[src/rtl/bf16_to_fp8_drain.sv]
// Drains an N x N array of BF16 results, re-quantises each to FP8 E4M3 (RNE, saturating),
// and streams them out four per 32-bit word over a valid/ready handshake.
module bf16_to_fp8_drain #(
   parameter int unsigned N = 2
) (
   input  logic              clk,
   input  logic              rst,
   input  logic              start,
   input  logic [16*N*N-1:0] c_flat,
   output logic              busy,
   output logic              out_valid,
   input  logic              out_ready,
   output logic [31:0]       out_data,
   output logic              out_last,
   output logic              done,
   output logic [15:0]       sat_count
);

   localparam int unsigned NE = N * N;
   localparam int unsigned IW = (NE > 1) ? $clog2(NE) : 1;

   typedef enum logic [1:0] {StIdle, StConv, StSend} state_e;

   // Returns {saturated, e4m3_byte}.
   function automatic logic [8:0] to_e4m3(input logic [15:0] x);
      logic        s;
      logic [7:0]  e8;
      logic [6:0]  m;
      logic [3:0]  ev;
      logic [7:0]  mag;
      logic        inc;
      logic [3:0]  sh;
      logic [17:0] ext;
      logic [7:0]  q;
      logic [8:0]  res;
      s   = x[15];
      e8  = x[14:7];
      m   = x[6:0];
      ev  = '0;
      mag = '0;
      inc = 1'b0;
      sh  = '0;
      ext = '0;
      q   = '0;
      res = {1'b0, s, 7'h00};
      if (e8 == 8'd0) begin
         res = {1'b0, s, 7'h00};
      end else if (e8 > 8'd135) begin
         // Covers e > 8 as well as BF16 inf/NaN.
         res = {1'b1, s, 7'h7E};
      end else if (e8 >= 8'd121) begin
         ev  = 4'(e8 - 8'd120);
         mag = {1'b0, ev, m[6:4]};
         inc = m[3] & ((|m[2:0]) | m[4]);
         mag = mag + {7'd0, inc};
         if (mag > 8'h7E) begin
            res = {1'b1, s, 7'h7E};
         end else begin
            res = {1'b0, s, 7'(mag)};
         end
      end else if (e8 >= 8'd115) begin
         // Subnormal target: shift by 125 - e8 (5..10), round on the shifted-out bits.
         sh  = 4'(8'd125 - e8);
         ext = {1'b1, m, 10'd0} >> sh;
         q   = ext[17:10];
         inc = ext[9] & ((|ext[8:0]) | q[0]);
         q   = q + {7'd0, inc};
         res = {1'b0, s, 7'(q)};
      end
      return res;
   endfunction

   state_e            state_q, state_d;
   logic [16*NE-1:0]  snap_q, snap_d;
   logic [IW-1:0]     idx_q, idx_d;
   logic [31:0]       pack_q, pack_d;
   logic              out_valid_q, out_valid_d;
   logic              out_last_q, out_last_d;
   logic              done_q, done_d;
   logic [15:0]       sat_q, sat_d;

   logic [8:0]        cv;
   logic              is_last;
   logic [1:0]        bsel;

   always_comb begin
      state_d     = state_q;
      snap_d      = snap_q;
      idx_d       = idx_q;
      pack_d      = pack_q;
      out_valid_d = out_valid_q;
      out_last_d  = out_last_q;
      done_d      = 1'b0;
      sat_d       = sat_q;
      cv          = to_e4m3(snap_q[16*idx_q +: 16]);
      is_last     = (idx_q == IW'(NE - 1));
      bsel        = 2'(idx_q);

      unique case (state_q)
         StIdle: begin
            if (start) begin
               snap_d  = c_flat;
               sat_d   = '0;
               pack_d  = '0;
               idx_d   = '0;
               state_d = StConv;
            end
         end
         StConv: begin
            pack_d[8*bsel +: 8] = cv[7:0];
            idx_d = idx_q + 1'b1;
            if (cv[8] && (sat_q != 16'hFFFF)) begin
               sat_d = sat_q + 16'd1;
            end
            if ((bsel == 2'd3) || is_last) begin
               out_valid_d = 1'b1;
               out_last_d  = is_last;
               state_d     = StSend;
            end
         end
         StSend: begin
            if (out_ready) begin
               out_valid_d = 1'b0;
               out_last_d  = 1'b0;
               pack_d      = '0;
               if (out_last_q) begin
                  done_d  = 1'b1;
                  state_d = StIdle;
               end else begin
                  state_d = StConv;
               end
            end
         end
         default: state_d = StIdle;
      endcase
   end

   always_ff @(posedge clk) begin
      if (rst) begin
         state_q     <= StIdle;
         snap_q      <= '0;
         idx_q       <= '0;
         pack_q      <= '0;
         out_valid_q <= 1'b0;
         out_last_q  <= 1'b0;
         done_q      <= 1'b0;
         sat_q       <= '0;
      end else begin
         state_q     <= state_d;
         snap_q      <= snap_d;
         idx_q       <= idx_d;
         pack_q      <= pack_d;
         out_valid_q <= out_valid_d;
         out_last_q  <= out_last_d;
         done_q      <= done_d;
         sat_q       <= sat_d;
      end
   end

   assign busy      = (state_q != StIdle);
   assign out_valid = out_valid_q;
   assign out_last  = out_last_q;
   assign out_data  = pack_q;
   assign done      = done_q;
   assign sat_count = sat_q;

endmodule

[config.mk]
export PLATFORM = ihp-sg13g2
export DESIGN_NAME = bf16_to_fp8_drain
export DESIGN_NICKNAME = d
export VERILOG_FILES = /design/src/rtl/bf16_to_fp8_drain.sv
export SDC_FILE = /design/constraint.sdc
export NUM_CORES = 1
export LEC_CHECK = 0
export BUFFER_PORTS_ARGS = -buffer_cell sg13g2_buf_2
export CAP_MARGIN = 10
export CORE_MARGIN = 25
export CORE_UTILIZATION = 35
export DETAILED_ROUTE_END_ITERATION = 10
export PLACE_DENSITY = 0.59
export SLEW_MARGIN = 5
export SYNTH_ARGS = -nofsm -noshare
export SYNTH_HDL_FRONTEND = slang
export SYNTH_SLANG_ARGS = --single-unit
[constraint.sdc]
create_clock -name clk -period 4.2 [get_ports clk]
set_input_delay 0.84 -clock clk [delete_from_list [all_inputs] [get_ports clk]]
set_output_delay 0.84 -clock clk [all_outputs]
set_load 0.05 [all_outputs]
---- Word level (Yosys, flattened, before mapping) ----
Index checks and enable logic that the tools add are counted.
storage, ports and cells
  register bits ........................... 118
  output and inout bits ................... 52
  word-level logic and storage cells ...... 75
operators by class
  add/sub/neg operators ................... 7
  magnitude comparators ................... 4
  eq/ne operators ......................... 8
  shift operators ......................... 4
  multiplexer cells ....................... 23
  bitwise operators ....................... 6
  reduce and logical (&&, ||, !) cells .... 16
operators by type and width
  kind                                                                                  count
  32-bit case mux with 3 select lines                                                   1
  32-bit 2-to-1 mux                                                                     2
  64-bit by 7-bit indexed part select with 16-bit output                                1
  9-bit 2-to-1 mux                                                                      4
  5-bit negator with 34-bit output                                                      1
  8-bit by 34-bit variable shift with 32-bit output (first input constant)              1
  8-bit by 34-bit indexed part select with 32-bit output                                1
  32-bit bitwise mux                                                                    1
  16-bit 2-to-1 mux                                                                     2
  16-bit case mux with 2 select lines                                                   1
  18-bit by 4-bit right shift with 17-bit output                                        1
  16-bit by 1-bit adder with 16-bit output (second input constant)                      1
  8-bit by 7-bit greater-or-equal comparator with 1-bit output (second input constant)  2
  16-bit != test (second input constant)                                                1
  3-bit AND reduction                                                                   4
  9-bit OR reduction                                                                    1
  7-bit by 1-bit adder with 8-bit output                                                1
  8-bit by 7-bit greater-than comparator with 1-bit output (second input constant)      1
  8-bit greater-than comparator (second input constant)                                 1
  8-bit logical NOT                                                                     1
  2-bit 2-to-1 mux                                                                      4
  2-bit != test (second input constant)                                                 4
  7-bit by 1-bit adder with 7-bit output                                                1
  7-bit 2-to-1 mux                                                                      1
  other kinds (18)                                                                      29

---- Depth between registers and ports, before layout ----
Gate-level depths: netlist of the first run.
  depth after elaboration ................. 14
  depth in mapped cells ................... 13
  gate-level depth less buffers ........... 8

---- Worst setup path before layout of the first run ----
Ideal clock, no wire load.
  path type ............................... reg-to-reg
  start point ............................. register sat_q[0], in the netlist sat_count[0]
  end point ............................... register sat_q[10], in the netlist sat_count[10]
  library setup time ...................... 0.132 ns
  arrival ................................. 1.656 ns
  required time ........................... 4.068 ns
  setup slack ............................. 2.412 ns
  cell stages (with the launch flop) ...... 14
  buffers on the path ..................... 5
  path through ............................ dfrbpq_1 -> buf_2 -> and4_1 -> buf_2 -> and4_1 -> buf_1 -> and4_1 -> a21oi_1 -> o21ai_1 -> buf_4 -> and2_1 -> buf_4 -> o21ai_1 -> o21ai_1
between the ends
  cells in the longest elaborated chain, start to end .. 4
  elaborated cells on any way between the ends .. 7
  those cells by class .................... add/sub: 1; eq/ne: 2; mux: 2; reduce/logical: 2
ends and longest elaborated chain
  what                                                                              RTL line  RTL
  from (decl)                                                                       80        logic [15:0] sat_q, sat_d;
  from (signal assigned)                                                            156       sat_q <= sat_d;
  branches (longest 4 deep; another with 16-bit by 1-bit adder with 16-bit output)  n/a
Parallel ways; which one is timed is not known. The select of a mux whose other input is x is not followed.
A chain may end at the register's enable or synchronous reset.

---- Worst setup path after layout of the first run ----
  start point ............................. register idx_q[0], in the netlist bsel[0]
  end point ............................... register sat_q[9], in the netlist sat_count[9]
between the ends
  cells in the longest elaborated chain, start to end .. 13
  elaborated cells on any way between the ends .. 17
  those cells by class .................... add/sub: 2; order compare: 3; eq/ne: 1; shift: 1; mux: 4; bitwise: 2; reduce/logical: 4
ends and longest elaborated chain
  what                                                                            RTL line  RTL
  from (decl)                                                                     75        logic [IW-1:0] idx_q, idx_d;
  from (signal assigned)                                                          151       idx_q <= idx_d;
  64-bit by 7-bit indexed part select with 16-bit output (*)                      95        cv = to_e4m3(snap_q[16*idx_q +: 16]);
  branches (longest 8 deep; another with 7-bit by 1-bit adder with 8-bit output)  n/a
  9-bit 2-to-1 mux (*)                                                            46        if (e8 == 8'd0) begin
  1-bit logical AND (*)                                                           112       if (cv[8] && (sat_q != 16'hFFFF)) begin
  2-bit != test (no source line) (*)                                              n/a
  3-bit AND reduction (no source line) (*)                                        n/a
Every way passes the cells marked *.

==> results of run 1 <==
[synth_stat cells (all sizes together), types with 3 or more instances]
cell / count / area [µm²]
a22oi: 27 / 293
xnor2: 8 / 116
buf: 62 / 704
and4: 6 / 87.1
or3: 5 / 63.5
nand4: 3 / 32.7
and2: 16 / 145
nand2: 159 / 1150
and3: 3 / 38.1
nor3: 18 / 163
or2: 10 / 90.7
o21ai: 50 / 454
nand3b: 6 / 76.2
nand2b: 14 / 132
dfrbpq: 118 / 5780
nand3: 8 / 72.6
nor2: 50 / 363
nor4: 6 / 87.1
mux4: 17 / 648
inv: 15 / 83.5
mux2: 9 / 163
a21oi: 91 / 831
a21o: 5 / 63.5
nor2b: 14 / 127
[per-layer routing]
layer   GRT usage  up-vias
Metal2      0.161     2560
Metal5          0        -
Metal3      0.109       68
Metal4          0        0
Metal1          -     3064
[metrics by stage]
step	hold WS (ns)	setup WS (ns)
floorplan	0.277	2.41
global placement	0.277	1.69
detailed placement	0.282	1.59
CTS	0.290	1.59
global route	0.306	1.33
finish	0.285	1.58
[cells by family (layout without fill, tap and decap cells)]
kind of cell,Yosys count,after routing,synth area share
flops,118,118,0.488
xor+xnor,10,10,0.0123
buf+inv,77,253,0.0665
mux,26,26,0.0685
other cells,1,118,0.000613
simple gates,318,318,0.222
compound gates,175,175,0.141
[registers in the layout, indices dropped and copies added (netlist names)]
| signal | flops |
|---|---|
| out_last | 1 |
| snap_q | 64 |
| bsel | 2 |
| sat_count | 16 |
| out_data | 32 |
| state_q | 2 |
| done | 1 |
[cell type report]
cell class / instances / area share
inverters: 15 / 0.00554
multi-input cells: 529 / 0.349
clock inverters: 10 / 0.00362
clock buffers: 49 / 0.0999
flip-flops and latches: 118 / 0.384
tie cells: 118 / 0.0569
repair buffers: 179 / 0.101
[worst register-to-register path: stages, from the launching register on]
cell      delay [ns]
dfrbpq_1        0.35
buf_1           0.24
buf_1           0.23
mux4_1          0.22
buf_1           0.16
or3_1           0.18
a21oi_2         0.16
nor4_2          0.11
o21ai_1         0.15
buf_1           0.19
and2_1          0.17
buf_1           0.20
o21ai_1         0.12
o21ai_1         0.05
[how the worst min path moves through the flow]
stage	slack [ns]	startpoint	endpoint
final	0.29	out_data[16]	out_data[16]
after global placement	0.28	out_data[16]	out_data[16]
after detailed placement	0.28	out_data[16]	out_data[16]
after CTS	0.29	out_data[16]	out_data[16]
after global routing	0.31	out_data[16]	out_data[16]
after floorplan	0.28	snap_q[11]	snap_q[11]
[cells in the final DEF, fill, tap and decap left out, types with 14 or more instances in the layout]
| cell | instances |
|---|---|
| inv_1 | 24 |
| a21oi_1 | 90 |
| o21ai_1 | 50 |
| buf_8 | 33 |
| buf_1 | 60 |
| buf_2 | 119 |
| nor3_1 | 18 |
| dfrbpq_1 | 118 |
| nand2_1 | 159 |
| nor2_1 | 50 |
| a22oi_1 | 27 |
| and2_1 | 16 |
| nor2b_1 | 14 |
| tiehi | 118 |
| buf_16 | 16 |
| mux4_1 | 17 |
[where the power goes]
group / total [µW] / internal (µW) / switching [µW]
sequential: 1580 / 1570 / 15.4
clock: 1570 / 1130 / 438
combinational: 226 / 89.7 / 136
total: 3380 / 2790 / 590
==> metrics.md, run 1 <==
| Metric | Value |
|---|---|
| Worst r2r dst | sat_count[9] |
| First-pass GRT wire length | 41100 µm |
| Gr ovfl total | 0 |
| Initial antenna violation count | 0 |
| Setup TNS | 0 ns |
| Fin crit period | 2.62 ns |
| Core footprint | 0.0333 mm² |
| Port buffer count | 119 |
| Die ar. | 0.0547 mm² |
| Crit path max-delay family | buffers and inverters |
| Most used cell, CP | buf_1 |
| # diodes | 0 |
| Failing checks | fanout limit |
| Slew Limit Fails | 0 |
| CP max stage delay | 0.35 ns |
| Setup Buffers After CTS | 0 |
| Fmax | 381 MHz |
| Critical Path Source | bsel[0] |
| Status | finished with violations |
| Final Total Pwr | 3380 µW |
| Placed cell area | 0.0135 mm² |
| Critical Path End Type | flip-flop |
| ANT nets after route | 0 |
| Reg2reg start | bsel[0] |
| Gp weighted congestion | 0.521 |
| Non-Filler Instances | 1018 |
| DR WL/cell | 26.3 µm |
| Worst-Margin Slew | 0.429 ns |
| Well Taps | 0 |
| Clk slew on worst S/H paths | 0.02 ns |
| Final Util | 0.452 |
| Pwr dens | 225 mW/mm² |
| FILL cells | 2036 |
| Worst Skew | 0.0135 ns |
| Via count | 5692 |
| Die Height | 234 µm |
| Drt first pass iters | 4 |
| CTS tree | built |
| Worst r2r path cells | 13 |
| H-tree Lvls | 5 |
| Crit Path Category | flip-flop to flip-flop |
| Post-synth cell types | 35 |
| Sequential share of the synthesized area | 0.488 |
| WP data arrival | 2.86 ns |
| NumNets Final | 1078 |
| Total wire length after detailed routing | 26700 µm |
| Netlist Area Pre-Place | 0.0118 mm² |
| Worst R2R Setup Slack | 1.58 ns |
| CP Capture Point | sat_count[9] |
| Finished Cell Area | 0.0151 mm² |
| MaxCap Viol Count | 0 |
| Sink Count | 118 |
| Static Leak | 1.22 µW |
| Clk Latency, worst-skew pair | 0.38 ns |
| Chip width | 234 µm |
| Worst Hold Class | flip-flop to flip-flop |
| Metal3 Wirelength | 12200 µm |
| Hold Crit Depth | 2 |
| Largest net degree at the start of global routing | 17 |
| Initial Utilization | 0.356 |
| Area of the multi-input gates | 0.00526 mm² |
| Synth-to-layout area growth | 27.2% |
| Worst-path maximum fanout | 8 |
| DR WL Metal4 | 409 µm |
| Final Hold Vio Count | 0 |
| RSZ-0062 raised after global routing | no |
| Mean post-synth cell area | 16.3 µm² |
| WP depth | 13 |
| Endpoints failing setup | 0 |
| Startpoint Class | flip-flop |
| Starting DRT DRC Count | 302 |
| Vias/cell | 5.59 |
| WL Metal2 | 14100 µm |
| Top FF cell, synth | dfrbpq_1 |
| DRC Markers | 0 |
| Yosys reg bits | 118 |
| Post-CTS Hold Buffers | 0 |
| VDD IR-drop max | 4.72 mV |
| Crit path cell chain | buf_1 -> buf_1 -> mux4_1 -> buf_1 -> or3_1 -> a21oi_2 -> nor4_2 -> o21ai_1 -> buf_1 -> and2_1 -> buf_1 -> o21ai_1 -> o21ai_1 |
| Dpl cells | 959 |
| Post-DP HPWL | 21300 µm |
| Cts bufs inserted | 49 |
| Rows | 48 |
| Tot GR Track Use | 0.0662 |
| Synth warnings | 1 |
| WP data required | 4.44 ns |
| CTS max path bufs | 3 |
| Clk Tree Root Cell | buf_8 |
| Rel. slew slack | 0.829 |
| Post-Synthesis Cells | 725 |
| DR top layer | Metal4 |
| Slowest CP cell | dfrbpq_1 |
| Cts repair resizes | 0 |
| Vias in the first global route | 6029 |
| Max-fanout violation count | 1 |
| Fin crit share | 0.624 |
| Worst path buffer plus inverter count | 5 |
| Num ports | 120 |
| FF/Latch Area | 0.00578 mm² |
| Share of cells above drive strength 1 | 0.170 |
Note: power is estimated with default switching activity, not from simulation.
==> run 2: changes to the inputs <==
--- a/config.mk
+++ b/config.mk
@@ -10,7 +10,7 @@
 export CORE_MARGIN = 25
 export CORE_UTILIZATION = 35
 export DETAILED_ROUTE_END_ITERATION = 10
-export PLACE_DENSITY = 0.59
+export PLACE_DENSITY = 0.61
 export SLEW_MARGIN = 5
 export SYNTH_ARGS = -nofsm -noshare
 export SYNTH_HDL_FRONTEND = slang
==> constraint.sdc (replaced) <==
create_clock -name clk -period 2.2 [get_ports clk]
set_input_delay 0.44 -clock clk [delete_from_list [all_inputs] [get_ports clk]]
set_output_delay 0.44 -clock clk [all_outputs]
set_load 0.05 [all_outputs]
==> metrics.md, run 2 (synthesis results as in run 1) <==
| Metric | Value |
|---|---|
| Endpoints failing setup | 0 (unchanged) |
| Total wire length after detailed routing | 27100 µm (+1.3%) |
| Crit Path Category | flip-flop to flip-flop |
| Num ports | 120 (unchanged) |
| Status | finished with violations |
| Max-fanout violation count | 1 (unchanged) |
| WP data required | 2.44 ns (-2.00 ns) |
| Largest net degree at the start of global routing | 17 (unchanged) |
| # diodes | 0 (unchanged) |
| First-pass GRT wire length | 40900 µm (-0.26%) |
| Clk slew on worst S/H paths | 0.02 ns (about the same) |
| Worst-path maximum fanout | 8 (unchanged) |
| Most flops, register | snap_q |
| Tot GR Track Use | 0.0657 (-0.000475) |
| Core footprint | 0.0333 mm² (unchanged) |
| Vias in the first global route | 6087 (+0.96%) |
| Static Leak | 1.20 µW (-1.6%) |
| Gr ovfl total | 0 (unchanged) |
| Max FFs per register | 64 (unchanged) |
| Fmax | 484 MHz (+27%) |
| Starting DRT DRC Count | 317 (+5.0%) |
| Clk Latency, worst-skew pair | 0.38 ns (about the same) |
| Initial antenna violation count | 0 (unchanged) |
| Fin crit share | 0.940 (+0.316) |
| ANT nets after route | 0 (unchanged) |
| Final Total Pwr | 6500 µW (+92%) |
| Pwr dens | 423 mW/mm² (+88%) |
| WP data arrival | 2.31 ns (-0.55 ns) |
| DRC Markers | 0 (unchanged) |
| CTS max path bufs | 3 (unchanged) |
| Setup TNS | 0 ns (unchanged) |
| Slew Limit Fails | 0 (unchanged) |
| Chip width | 234 µm (unchanged) |
| WL Metal2 | 14600 µm (+3.7%) |
| Placed cell area | 0.0137 mm² (+1.3%) |
| Port buffer count | 119 (unchanged) |
| Cts bufs inserted | 49 (unchanged) |
| Post-DP HPWL | 21100 µm (-1.0%) |
| Final Hold Vio Count | 0 (unchanged) |
| Synth-to-layout area growth | 29.7% |
| Dpl cells | 980 (+2.2%) |
| Worst Skew | 0.0157 ns (+0.00220 ns) |
| RSZ-0062 raised after global routing | yes |
| Final hold slack | 0.245 ns (-0.0397 ns) |
| Metal3 Wirelength | 11700 µm (-4.7%) |
| DR WL Metal4 | 775 µm (+89%) |
| Initial Utilization | 0.356 (unchanged) |
| Vias/cell | 5.54 (-0.90%) |
| VDD IR-drop max | 9.82 mV (+110%) |
| Sink Count | 118 (unchanged) |
| Worst-Margin Slew | 0.363 ns (-0.0660 ns) |
| Rows | 48 (unchanged) |
| MaxCap Viol Count | 0 (unchanged) |
| CTS tree | built |
| DR top layer | Metal5 |
| Well Taps | 0 (unchanged) |
| Share of cells above drive strength 1 | 0.179 (+0.00877) |
| Finished Cell Area | 0.0154 mm² (+2.0%) |
| H-tree Lvls | 5 (unchanged) |
| FILL cells | 2026 (-0.49%) |
| Failing checks | fanout limit |
| Gp weighted congestion | 0.514 (-1.4%) |
| Rel. slew slack | 0.855 (+0.0263) |
| Drt first pass iters | 4 (unchanged) |
| Worst Hold Class | input port to flip-flop |
| Startpoint Class | flip-flop |
| Die ar. | 0.0547 mm² (unchanged) |
| NumNets Final | 1112 (+3.2%) |
| Post-CTS Hold Buffers | 0 (unchanged) |
| Critical Path End Type | flip-flop |
| DR WL/cell | 25.7 µm (-2.0%) |
| Most frequent cells in the layout | 159 x nand2_1, 130 x buf_2, 118 x tiehi, 117 x dfrbpq_1, 89 x a21oi_1 |
| Fin crit period | 2.07 ns (-0.554 ns) |
| Die Height | 234 µm (unchanged) |
| Via count | 5829 (+2.4%) |
| Commonest non-fill, non-tap cell in the layout | nand2_1 |
| Clk Tree Root Cell | buf_8 |
| Non-Filler Instances | 1052 (+3.3%) |
[run 2: metrics by stage]
step                setup slack [ns]  utilization
global placement              0.0721        0.411
global route                 -0.0179        0.461
floorplan                      0.412            -
finish                         0.133        0.461
detailed placement            0.0374        0.411
CTS                           0.0247        0.458
[run 2: path summary, 6_finish.rpt]
| check | from | endpoint | slack (ns) | cells past startpoint |
|---|---|---|---|---|
| setup / recovery | bsel[1] | out_data[25] | 0.13 | 10 |
| hold / removal | c_flat[32] | snap_q[32] | 0.25 | 3 |
| setup reg to reg | bsel[1] | out_data[25] | 0.13 | 10 |
| hold reg to reg | out_data[0] | out_data[0] | 0.29 | 2 |
[run 2: metal layers]
layer   vias up  track usage
Metal5        -            0
Metal4        2     0.000797
Metal3      129        0.106
Metal2     2576        0.162
Metal1     3122            -
[run 2: cell type report]
cell class,instances,area [µm²],share of cell area
clock buffer,49,1500,0.0980
clock inverter,10,54.4,0.00355
inverter,15,83.5,0.00544
multi-input combinational,529,5270,0.343
sequential,118,5780,0.377
tie,118,856,0.0558
timing repair buffer,213,1810,0.118
[run 2: critical path, cell delays in order (launching register included)]
cell and delay (ns):
dfrbpq_1 0.30, buf_4 0.20, mux4_1 0.32, buf_1 0.16
mux2_1 0.16, mux4_1 0.24, nand2_1 0.07, a21o_1 0.12
a21oi_1 0.16, o21ai_1 0.11, a21oi_1 0.09
[run 2: power breakdown]
group          internal (µW)  switching, µW  total (µW)
Clock                   2170            856        3020
Combinational            186            264         450
Sequential              3000           28.9        3020
[run 2: timing repair]
action                                  CTS  global route
gates resized for setup                   0             6
setup buffers                             0            13
endpoints found under the setup margin    0            41
endpoints found under the hold margin     0             0
==> run 3: changes to the inputs <==
--- a/config.mk
+++ b/config.mk
@@ -10,8 +10,9 @@
 export CORE_MARGIN = 25
 export CORE_UTILIZATION = 35
 export DETAILED_ROUTE_END_ITERATION = 10
+export GPL_TIMING_DRIVEN = 0
 export PLACE_DENSITY = 0.61
-export SLEW_MARGIN = 5
+export SLEW_MARGIN = 30
 export SYNTH_ARGS = -nofsm -noshare
 export SYNTH_HDL_FRONTEND = slang
 export SYNTH_SLANG_ARGS = --single-unit
==> metrics.md, run 3 (synthesis results as in run 1) <==
| Metric | Value |
|---|---|
| Status | finished with violations |
| Failing checks | fanout limit |
| Chip width | 234 µm (unchanged) |
| Max FFs per register | 64 (unchanged) |
| Core footprint | 0.0333 mm² (unchanged) |
| Slowest CP cell | dfrbpq_2 |
| Die ar. | 0.0547 mm² (unchanged) |
| Largest net degree at the start of global routing | 17 (unchanged) |
| Area of the multi-input gates | 0.00531 mm² (+0.86%) |
| Most used cell, CP | buf_8 |
| Rows | 48 (unchanged) |
| Slew Limit Fails | 0 (unchanged) |
| Final Hold Vio Count | 0 (unchanged) |
| Num ports | 120 (unchanged) |
| WP data required | 2.45 ns (about the same) |
| FF/Latch Area | 0.00578 mm² (unchanged) |
| Rel. slew slack | 0.857 (+0.00129) |
| NumNets Final | 1134 (+2.0%) |
| Via count | 5996 (+2.9%) |
| Crit path cell chain | buf_8 -> buf_16 -> buf_8 -> buf_8 -> buf_8 -> mux4_1 -> buf_2 -> buf_4 -> inv_1 -> nor4_2 -> o21ai_1 -> buf_4 -> buf_4 -> nand2b_2 -> buf_8 -> buf_4 -> or2_1 -> o21ai_1 |
| Switch Pwr | 1180 µW (+3.1%) |
| Starting DRT DRC Count | 276 (-13%) |
| Sink Count | 118 (unchanged) |
| Initial Utilization | 0.356 (unchanged) |
| Tot GR Track Use | 0.0728 (+0.00704) |
| Synth-to-layout area growth | 34.1% |
| Final hold slack | 0.240 ns (-0.00523 ns) |
| Pre-CTS WS | -0.757 ns (-0.794 ns) |
| Well Taps | 0 (unchanged) |
| WP data arrival | 2.35 ns (+0.04 ns) |
| MaxCap Viol Count | 0 (unchanged) |
| Sequential share of power | 0.460 (-0.006) |
| CP max stage delay | 0.19 ns (-0.13 ns) |
| ANT nets after route | 0 (unchanged) |
| Int Power | 5380 µW (+0.66%) |
| Worst-path maximum fanout | 8 (unchanged) |
| PnR worst setup slack | 0.103 ns (-0.0299 ns) |
| Initial antenna violation count | 0 (unchanged) |
| Die Height | 234 µm (unchanged) |
| # diodes | 0 (unchanged) |
| CTS max path bufs | 3 (unchanged) |
| Clk Latency, worst-skew pair | 0.38 ns (about the same) |
| Max-fanout violation count | 1 (unchanged) |
| RSZ-0062 raised after global routing | no |
| Post-CTS Hold Buffers | 0 (unchanged) |
| Vias/cell | 5.58 (+0.76%) |
| DRC Markers | 0 (unchanged) |
| Port buffer count | 118 (-0.84%) |
| Post-DP HPWL | 23800 µm (+13%) |
| Static Leak | 1.18 µW (-1.3%) |
| Clk Tree Root Cell | buf_8 |
| Commonest non-fill, non-tap cell in the layout | nand2_1 |
| Fin crit share | 0.953 (+0.0136) |
| CTS tree | built |
| Worst Skew | 0.0163 ns (+0.000639 ns) |
| Crit Path Category | flip-flop to flip-flop |
| Combinational power share | 0.079 (+0.010) |
| Fmax | 477 MHz (-1.4%) |
| Worst Hold Class | input port to flip-flop |
| Gr ovfl total | 0 (unchanged) |
| Share of cells above drive strength 1 | 0.212 (+0.0336) |
| DR WL/cell | 27.9 µm (+8.6%) |
| Endpoints failing setup | 0 (unchanged) |
| Vias in the first global route | 6152 (+1.1%) |
| Setup TNS | 0 ns (unchanged) |
| Gp weighted congestion | 0.521 (+1.3%) |
| Cts bufs inserted | 49 (unchanged) |
| First-pass GRT wire length | 44300 µm (+8.2%) |
| Clk slew on worst S/H paths | 0.02 ns (about the same) |
| Startpoint Class | flip-flop |
| Total wire length after detailed routing | 30000 µm (+11%) |
| Final Util | 0.477 (+0.0157) |
| Most frequent cells in the layout | 159 x nand2_1, 139 x buf_2, 118 x tiehi, 117 x dfrbpq_1, 87 x a21oi_1 |
| VDD IR-drop max | 9.67 mV (-1.5%) |
| Fin crit period | 2.10 ns (+0.0299 ns) |
| Most flops, register | snap_q |
| Critical Path End Type | flip-flop |
| H-tree Lvls | 5 (unchanged) |
| Drt first pass iters | 4 (unchanged) |
| Sw frac | 0.180 (+0.00345) |
| Worst-Margin Slew | 0.359 ns (-0.00324 ns) |
| FILL cells | 1991 (-1.7%) |
| Clock network power share | 0.461 (-0.004) |
| Pwr dens | 414 mW/mm² (-2.2%) |
==> run 3: cell types whose count changed in the layout (fill, tap and decap cells not counted), sizes merged <==
cell and delta:
buf +22
==> run 3: final timing paths <==
kind / end / slack, ns / from / cells after the start
worst max register to register: sat_count[6] / 0.10 / bsel[0] / 18
worst min register to register: out_data[8] / 0.28 / out_data[8] / 2
worst max-delay path: sat_count[6] / 0.10 / bsel[0] / 18
worst min-delay path: snap_q[46] / 0.24 / c_flat[46] / 3
==> run 3: what timing repair did <==
item | in CTS | in global routing
gates resized for setup | 20 | 18
pin swaps | 5 | 4
endpoints found under the setup margin | 44 | 44
setup buffers | 8 | 1
==> run 3: per-layer routing <==
layer | GRT usage | wire (µm) | vias to the layer above
Metal4 | 0.00398 | 1160 | 2
Metal5 | 0 | 11 | -
Metal1 | - | - | 3179
Metal3 | 0.116 | 13300 | 153
Metal2 | 0.177 | 15500 | 2662
==> run 3: layout make-up <==
cell class / instances / area share
Clock inverter: 10 / 0.00343
Tie cell: 118 / 0.0539
Timing Repair Buffer: 173 / 0.0990
Multi-Input combinational cell: 529 / 0.335
Buffer: 62 / 0.0447
Inverter: 15 / 0.00537
Sequential cell: 118 / 0.364
Clock buffer: 49 / 0.0948
==> run 3: through the flow <==
stage	total power [µW]	std cells	instance area, µm²
floorplan	3350	842	12700
global placement	3500	960	13800
detailed placement	3530	1006	14100
CTS	6580	1073	15800
global route	6780	1074	15900
finish	6570	1074	15900
==> run 3: power by group through the flow <==
| stage | Clock [µW] | Combinational (µW) | Sequential [µW] |
|---|---|---|---|
| final | 3030 | 516 | 3020 |
| after global routing | 3180 | 567 | 3030 |
| after CTS | 3060 | 506 | 3020 |
| after detailed placement | 0 | 490 | 3040 |
| after global placement | 0 | 457 | 3040 |
| after floorplan | 0 | 315 | 3040 |
==> run 3: worst max-delay path: cells and delay by family (launching register included) <==
kind	cells	cell delay, ns
buf+inv	12	1.06
simple gates	3	0.40
flops	1	0.19
compound gates	2	0.17
mux	1	0.15
